File: src/rtl/mixffn_seq_ctrl.sv
// Sequencer for the Mix-FFN datapath: paces fc1 input bursts per token, forwards
// the stage strobes with their weight indices, and tracks final outputs to end a run.
module mixffn_seq_ctrl #(
    parameter int TOK_LEN = 64,
    parameter int CH      = 256,
    parameter int N_TOK   = 32,
    parameter int GAP     = 192
) (
    input  logic                       clk,
    input  logic                       rst_n,
    input  logic                       start,
    input  logic                       src_valid,
    input  logic                       out_valid_fc1,
    input  logic                       out_valid_dwconv,
    input  logic                       out_valid_gelu,
    input  logic                       out_valid,
    output logic                       in_valid_fc1,
    output logic [$clog2(TOK_LEN)-1:0] fc1_waddr,
    output logic                       in_valid_dwconv,
    output logic                       in_valid_gelu,
    output logic                       in_valid_fc2,
    output logic [$clog2(CH)-1:0]      conv_waddr,
    output logic [$clog2(CH)-1:0]      fc2_waddr,
    output logic                       busy,
    output logic                       done,
    output logic                       err
);

    localparam int FW    = $clog2(TOK_LEN);
    localparam int CW    = $clog2(CH);
    localparam int TOTAL = N_TOK * TOK_LEN;
    localparam int OW    = $clog2(TOTAL + 1);
    localparam int TW    = $clog2(N_TOK + 1);
    localparam int GW    = (GAP > 1) ? $clog2(GAP) : 1;

    localparam logic [FW-1:0] FC1_LAST  = FW'(TOK_LEN - 1);
    localparam logic [CW-1:0] CH_LAST   = CW'(CH - 1);
    localparam logic [OW-1:0] OUT_TOTAL = OW'(TOTAL);
    localparam logic [TW-1:0] TOK_TOTAL = TW'(N_TOK);
    localparam logic [GW-1:0] GAP_LAST  = GW'(GAP - 1);

    typedef enum logic [1:0] {
        S_IDLE,
        S_FC1,
        S_GAP,
        S_DRAIN
    } state_t;

    state_t        r_state;
    logic [FW-1:0] r_fc1_waddr;
    logic [TW-1:0] r_tok_cnt;
    logic [GW-1:0] r_gap_cnt;
    logic [OW-1:0] r_out_cnt;
    logic          r_done;
    logic          r_err;

    logic          w_busy;
    logic          w_start;
    logic          w_fc1_beat;
    logic          w_out_full;
    logic          w_out_inc;
    logic          w_out_err;
    logic [OW-1:0] w_out_cnt_next;

    assign w_busy     = (r_state != S_IDLE);
    assign w_start    = (r_state == S_IDLE) && start;
    assign w_fc1_beat = (r_state == S_FC1) && src_valid;

    // The count saturates at the run total; any beat beyond it is a protocol error.
    assign w_out_full     = (r_out_cnt == OUT_TOTAL);
    assign w_out_inc      = w_busy && out_valid && !w_out_full;
    assign w_out_err      = out_valid && (!w_busy || w_out_full);
    assign w_out_cnt_next = w_out_inc ? (r_out_cnt + OW'(1)) : r_out_cnt;

    always_ff @(posedge clk or negedge rst_n) begin
        if (!rst_n) begin
            r_state     <= S_IDLE;
            r_fc1_waddr <= '0;
            r_tok_cnt   <= '0;
            r_gap_cnt   <= '0;
            r_out_cnt   <= '0;
            r_done      <= 1'b0;
            r_err       <= 1'b0;
        end else begin
            r_done    <= 1'b0;
            r_out_cnt <= w_out_cnt_next;
            if (w_out_err) begin
                r_err <= 1'b1;
            end
            case (r_state)
                S_IDLE: begin
                    if (start) begin
                        r_state     <= S_FC1;
                        r_fc1_waddr <= '0;
                        r_tok_cnt   <= '0;
                        r_gap_cnt   <= '0;
                        r_out_cnt   <= '0;
                        r_err       <= 1'b0;
                    end
                end
                S_FC1: begin
                    if (src_valid) begin
                        if (r_fc1_waddr == FC1_LAST) begin
                            r_fc1_waddr <= '0;
                            r_tok_cnt   <= r_tok_cnt + TW'(1);
                            r_gap_cnt   <= '0;
                            r_state     <= S_GAP;
                        end else begin
                            r_fc1_waddr <= r_fc1_waddr + FW'(1);
                        end
                    end
                end
                S_GAP: begin
                    if (r_gap_cnt == GAP_LAST) begin
                        r_gap_cnt <= '0;
                        r_state   <= (r_tok_cnt < TOK_TOTAL) ? S_FC1 : S_DRAIN;
                    end else begin
                        r_gap_cnt <= r_gap_cnt + GW'(1);
                    end
                end
                S_DRAIN: begin
                    // Compare the post-beat count so a beat landing this cycle ends the run.
                    if (w_out_cnt_next == OUT_TOTAL) begin
                        r_state <= S_IDLE;
                        r_done  <= 1'b1;
                    end
                end
                default: r_state <= S_IDLE;
            endcase
        end
    end

    logic r_iv_dwconv;
    logic r_iv_gelu;
    logic r_iv_fc2;

    always_ff @(posedge clk or negedge rst_n) begin
        if (!rst_n) begin
            r_iv_dwconv <= 1'b0;
            r_iv_gelu   <= 1'b0;
            r_iv_fc2    <= 1'b0;
        end else begin
            r_iv_dwconv <= out_valid_fc1;
            r_iv_gelu   <= out_valid_dwconv;
            r_iv_fc2    <= out_valid_gelu;
        end
    end

    // Lane 0 indexes dwconv channels, lane 1 indexes fc2 weight columns.
    logic [1:0]    w_lane_beat;
    logic [CW-1:0] r_lane_addr [2];

    assign w_lane_beat = {r_iv_fc2, r_iv_dwconv};

    generate
        for (genvar gi = 0; gi < 2; gi++) begin : g_lane
            always_ff @(posedge clk or negedge rst_n) begin
                if (!rst_n) begin
                    r_lane_addr[gi] <= '0;
                end else if (w_start) begin
                    r_lane_addr[gi] <= '0;
                end else if (w_lane_beat[gi]) begin
                    r_lane_addr[gi] <= (r_lane_addr[gi] == CH_LAST) ? '0 : (r_lane_addr[gi] + CW'(1));
                end
            end
        end
    endgenerate

    assign in_valid_fc1    = w_fc1_beat;
    assign fc1_waddr       = r_fc1_waddr;
    assign in_valid_dwconv = r_iv_dwconv;
    assign in_valid_gelu   = r_iv_gelu;
    assign in_valid_fc2    = r_iv_fc2;
    assign conv_waddr      = r_lane_addr[0];
    assign fc2_waddr       = r_lane_addr[1];
    assign busy            = w_busy;
    assign done            = r_done;
    assign err             = r_err;

endmodule

File: config.mk
export PLATFORM = asap7
export DESIGN_NAME = mixffn_seq_ctrl
export DESIGN_NICKNAME = d
export VERILOG_FILES = /design/src/rtl/mixffn_seq_ctrl.sv
export SDC_FILE = /design/constraint.sdc
export NUM_CORES = 1
export LEC_CHECK = 0
export BUFFER_PORTS_ARGS = -buffer_cell BUFx2_ASAP7_75t_R
export CORE_MARGIN = 1
export CORE_UTILIZATION = 55
export CORNER = WC
export DETAILED_ROUTE_END_ITERATION = 10
export PLACE_DENSITY = 0.77
export REMOVE_ABC_BUFFERS = 1
export SLEW_MARGIN = 10
export SYNTH_ARGS = -nofsm -noshare
export SYNTH_HDL_FRONTEND = slang
export SYNTH_SLANG_ARGS = --single-unit
File: constraint.sdc
# times in ps, capacitances in fF
create_clock -name clk -period 580 [get_ports clk]
set_input_delay 116 -clock clk [delete_from_list [all_inputs] [get_ports clk]]
set_output_delay 116 -clock clk [all_outputs]
set_load 2 [all_outputs]
# Yosys cells after proc, flatten, opt, wreduce, memory -nomap -nowiden
# Index checks and enable logic that the tools add are counted.
# op_classes
n_mux,33
n_reduce_logical,18
order_cmp,1
eq_ne,14
add_sub_neg,6
# ops
op,n
$mux 8,10
$mux 12,3
$mux 6,5
$add 8x1->8 const B,3
$eq 12x12->1 const B,2
$eq 8x8->1 const B,3
$pmux 6 s2,2
$pmux 8 s3,1
$add 12x1->12 const B,1
$add 6x1->6 const B,2
$mux 2,6
$ne 2x2->1 const B,4
$pmux 2 s4,1
$reduce_and 4->1,2
$reduce_bool 2->1,4
$eq 6x6->1 const B,1
$lt 6x6->1 const B,1
$logic_and 1x1->1,5
$mux 1,5
$reduce_and 5->1,1
$eq 2x2->1 const B,2
$reduce_and 3->1,1
$reduce_bool 3->1,1
$eq 2x1->1 const B,1
4 further kinds,5
# word_totals
reg_bits,55
inputBits,8
elab_cells,84

# Longest topological paths before layout
# depth
word_depth,7
ltp_mapped,8
mapped_depth_nobuf,7

# Worst setup path after synthesis
# OpenSTA, ideal clock, no wires.
# synth_timing
path_type,register -> register
start,register r_out_cnt[2]
end,register r_done (netlist: done)
path_slack_ps,89.8
arrival_ps,455.0
required_time_ps,544.8
path_stages_with_launch,8
path_buffers,1
cell_sequence,DFFASRHQNx1 -> OR3x1 -> OR4x1 -> BUFx6f -> OR5x1 -> OAI21x1 -> AND5x2 -> AND3x2
# synth_via
elab_chain_cells,7
elab_cells_between_ends,8
# synth_rtl
item,line_no,source
start: declaration,53,logic [OW-1:0] r_out_cnt;
start signal: assignment,86,r_out_cnt <= w_out_cnt_next;
"parallel branches: the longest is 3 deep, another holds $add 12x1->12",n/a,
$mux 12 (*),73,assign w_out_cnt_next = w_out_inc ? (r_out_cnt + OW'(1)) : r_out_cnt;
$eq 12x12->1 (*),123,if (w_out_cnt_next == OUT_TOTAL) begin
$mux 1 (*),123,
$mux 1 (*),90,case (r_state)
end signal: assignment,82,r_done <= 1'b0;
end signal: assignment,85,r_done <= 1'b0;
end signal: assignment,125,r_done <= 1'b1;
end: declaration,54,logic r_done;
# Mark *: on every way between the ends.
# A chain may end at the register's enable or synchronous reset.

# Worst setup path after layout
# Same ends and word-level chain as after synthesis.

==> out/metrics.csv <==
stage,metric,value,unit
outcome,run status,"complete, no violations",
pwr,Max VDD drop,1.56,mV
synth,top-count cell post-synth,DFFASRHQNx1,
die,die area,118,sq um
routing,Vias/cell,6.22,
synth,"Avg Cell Area, Syn",0.144,sq um
layout,Filler cells,424,
placement,Post-DP Area,49.5,sq um
die,FP Rows,32,
pwr,Combinational Power Share,36.7,%
die,Die Y,10.9,um
global_routing,global-route wire length before repair,1150,um
synth,simple-gate area share of the yosys netlist,27.5,%
layout,share of post-route cells with drive strength above 1,28.8,%
clock_network,Post-CTS Repair Setup Buffers,0,
sta,Slew @ Worst Pin,235,ps
routing,total routed wirelength,668,um
sta,final setup vio count,0,
clock_network,clock sink count,55,
routing,1st-iter DRT viols,71,
critical_path,CP endpoint kind,flip-flop,
clock_network,Clock Pin Slew Worst Setup and Hold Paths,80,ps
routing,routed length per placed instance,1.45,um
critical_path,CP required,647,ps
critical_path,Worst EP arrival,595,ps
pwr,Switching Share,36.6,%
routing,via count,2859,
synth,adder-cell share of the synthesized area,0,%
worst_hold_path,Hold WC Path Type,in2reg,
placement,Port Buffers,36,
global_routing,global-route usage over all layers,7.21,%
critical_path,CP Max Fanout,10,
synth,"Seq/Total Area, Yosys",48.3,%
synth,Main synth FF type,DFFASRHQNx1,
global_routing,GR M4 Demand/Resource,1.64,%
layout,final net count,403,
critical_path,crit start category,flip-flop,
synth,Compound-Gate Fraction of Synth Area,12.9,%
sta,Worst Skew,14.7,ps
clock_network,"Clk Latency, worst-skew pair",94,ps
clock_network,CTS H-tree depth,2,
synth,register bit total from synthesis,55,
placement,gp weighted congestion,0.532,
sta,Setup TNS,0,ps
pwr,PD cells,5190,nW/um^2
layout,Final Non-Filler Cells,460,
clock_network,cts repair resizes,0,
flow_run,Max Cap Viol,0,
clock_network,Root Buffer Master,BUFx2,
die,Initial Utilization,56.7,%
routing,drt first pass iters,3,
pwr,NetSw,0.0963,mW
pwr,Lkg Pwr,507,nW
global_routing,GRT Max-Usage Layer,M2,
critical_path,Crit Path Category,reg2reg,
sta,Final min period,528,ps
synth,Synth area leaders,"DFFASRHQNx1, AND3x1, INVx1",
sta,RSZ-0062 raised after global routing,no,
sta,final cycle utilization of the critical path,91.0,%
pwr,Power Internal,0.166,mW
layout,cell area after layout,50.7,sq um
synth,post-synthesis xor/xnor area fraction,4.46,%
global_routing,vias in the first global route,2627,
placement,DP HPWL,513,um
clock_network,CTS tree,built,
sta,Final Hold Fails,0,
synth,Ys Warns,1,
die,Die W,10.9,um
layout,ant diodes,0,
die,I/O pins,37,
clock_network,Max Buffers Root-to-Sink,2,
sta,Max Fclk,1890,MHz
synth,asr flop ratio synth,100,%
synth,largest family of logic cells by synthesized area,simple AND/OR/NAND/NOR gates,
sta,Slew HR,26.6,%
synth,Cell variety after synth,30,
routing,drt drc,0,
global_routing,largest net degree at the start of global routing,35,
synth,Synth area leader,DFFASRHQNx1,
synth,Post-Synthesis Cell Area,43.1,sq um
sta,Final Max Slew Viols,0,
pwr,Clock power frac,15.5,%
synth,Yosys top cell area share,48.3,%
clock_network,Num CTS Buffers,5,
pwr,Seq pwr share,47.8,%
synth,Post-Syn Instances,300,
placement,dpl cells,451,
global_routing,GR Util M3,15.2,%
global_routing,M2 global-route usage,15.7,%
layout,area grow syn2layout,17.4,%
global_routing,total congestion overflow,0,
synth,most instantiated cells after synthesis,"DFFASRHQNx1, INVx1, AND3x1",
die,Core ar.,76.0,sq um
routing,remaining antenna violation count,0,
## final cells by class
cell class                 instances  area [sq um]  share of cell area (%)
sequential                        55          20.8                    41.2
multi-input combinational        190          19.4                    38.2
timing repair buffer              42          3.08                    6.07
tie                               55          2.41                    4.75
inverter                          46          2.01                    3.97
tap                               64          1.87                    3.68
clock inverter                     3         0.729                    1.44
clock buffer                       5         0.365                   0.719
## registers in the layout, summed over array words and instances (netlist names)
signal / count
r_out_cnt: 12
conv_waddr: 8
fc2_waddr: 8
r_gap_cnt: 8
fc1_waddr: 6
r_tok_cnt: 6
r_state: 2
done: 1
err: 1
in_valid_dwconv: 1
in_valid_fc2: 1
in_valid_gelu: 1
## cell usage in the layout, fill, tap and decap left out, drive strengths merged, types with 2 or more instances in the layout
| master | instances |
|---|---|
| DFFASRHQN | 55 |
| TIEHI | 55 |
| INV | 47 |
| BUF | 47 |
| AND3 | 27 |
| AND2 | 22 |
| NAND2 | 18 |
| OR3 | 17 |
| AO21 | 17 |
| OAI21 | 16 |
| OA21 | 13 |
| OR2 | 13 |
| XNOR2 | 11 |
| OR4 | 9 |
| NOR2 | 8 |
| OR5 | 4 |
| AOI21 | 4 |
| NOR3 | 3 |
| AND4 | 2 |
| CKINVDC | 2 |
## worst max-delay path: stages, from the launching register on
cell,delay [ps]
DFFASRHQNx1,130
OR3x1,53
OR4x1,103
OR5x1,88
OAI21x1,17
AND5x2,69
AND3x2,43
## routing by layer
layer  share of wire, %  wire, um  vias to the layer above
M6                    0         0                        0
M5                  4.6        31                        0
M3                   52       348                      130
M7                    0         0                        -
M2                   37       245                     1570
M1                    -         -                     1120
M4                  6.3        42                       39
## timing repair
item / 4_1_cts / 5_1_grt
hold buffers: 0 / 1
endpoints found under the setup margin: 0 / 0
hold endpoints to repair: 0 / 1
## metrics by stage
stage | util, % | hold slack (ps) | power (mW) | setup WS, ps
floorplan | - | 80.3 | 0.201 | 48.3
global placement | 65.1 | 83.6 | 0.223 | 68.8
detailed placement | 65.1 | 83.5 | 0.225 | 63.1
CTS | 66.5 | 2.39 | 0.265 | 51.0
global route | 66.6 | 0.266 | 0.274 | 35.0
finish | 66.6 | 9.06 | 0.263 | 52.0
## worst paths after layout
path | endpoint | cells past startpoint | start | slack, ps
min | in_valid_fc2 | 1 | out_valid_gelu | 9
max reg2reg | done | 6 | r_out_cnt[2] | 52
max | done | 6 | r_out_cnt[2] | 52
min in group asynchronous | r_out_cnt[2] | 1 | rst_n | 54
min reg2reg | r_gap_cnt[7] | 1 | r_gap_cnt[7] | 81
max in group asynchronous | r_state[1] | 2 | rst_n | 369
## power by group through the flow
stage / sequential (mW) / combinational, mW / clock (mW)
6_report: 0.126 / 0.0965 / 0.0407
5_1_grt: 0.128 / 0.102 / 0.0435
4_1_cts: 0.126 / 0.0973 / 0.0415
3_5_place_dp: 0.128 / 0.0969 / 0
3_3_place_gp: 0.127 / 0.0959 / 0
2_1_floorplan: 0.126 / 0.0745 / 0
## cells by family (layout without fill, tap and decap cells)
logic type	Yosys count	count (layout)
xor+xnor	12	12
compound gates	53	53
flops	55	55
buf+inv	54	96
simple gates	125	125
other cells	1	55
Power figures use the tool's default switching activity.
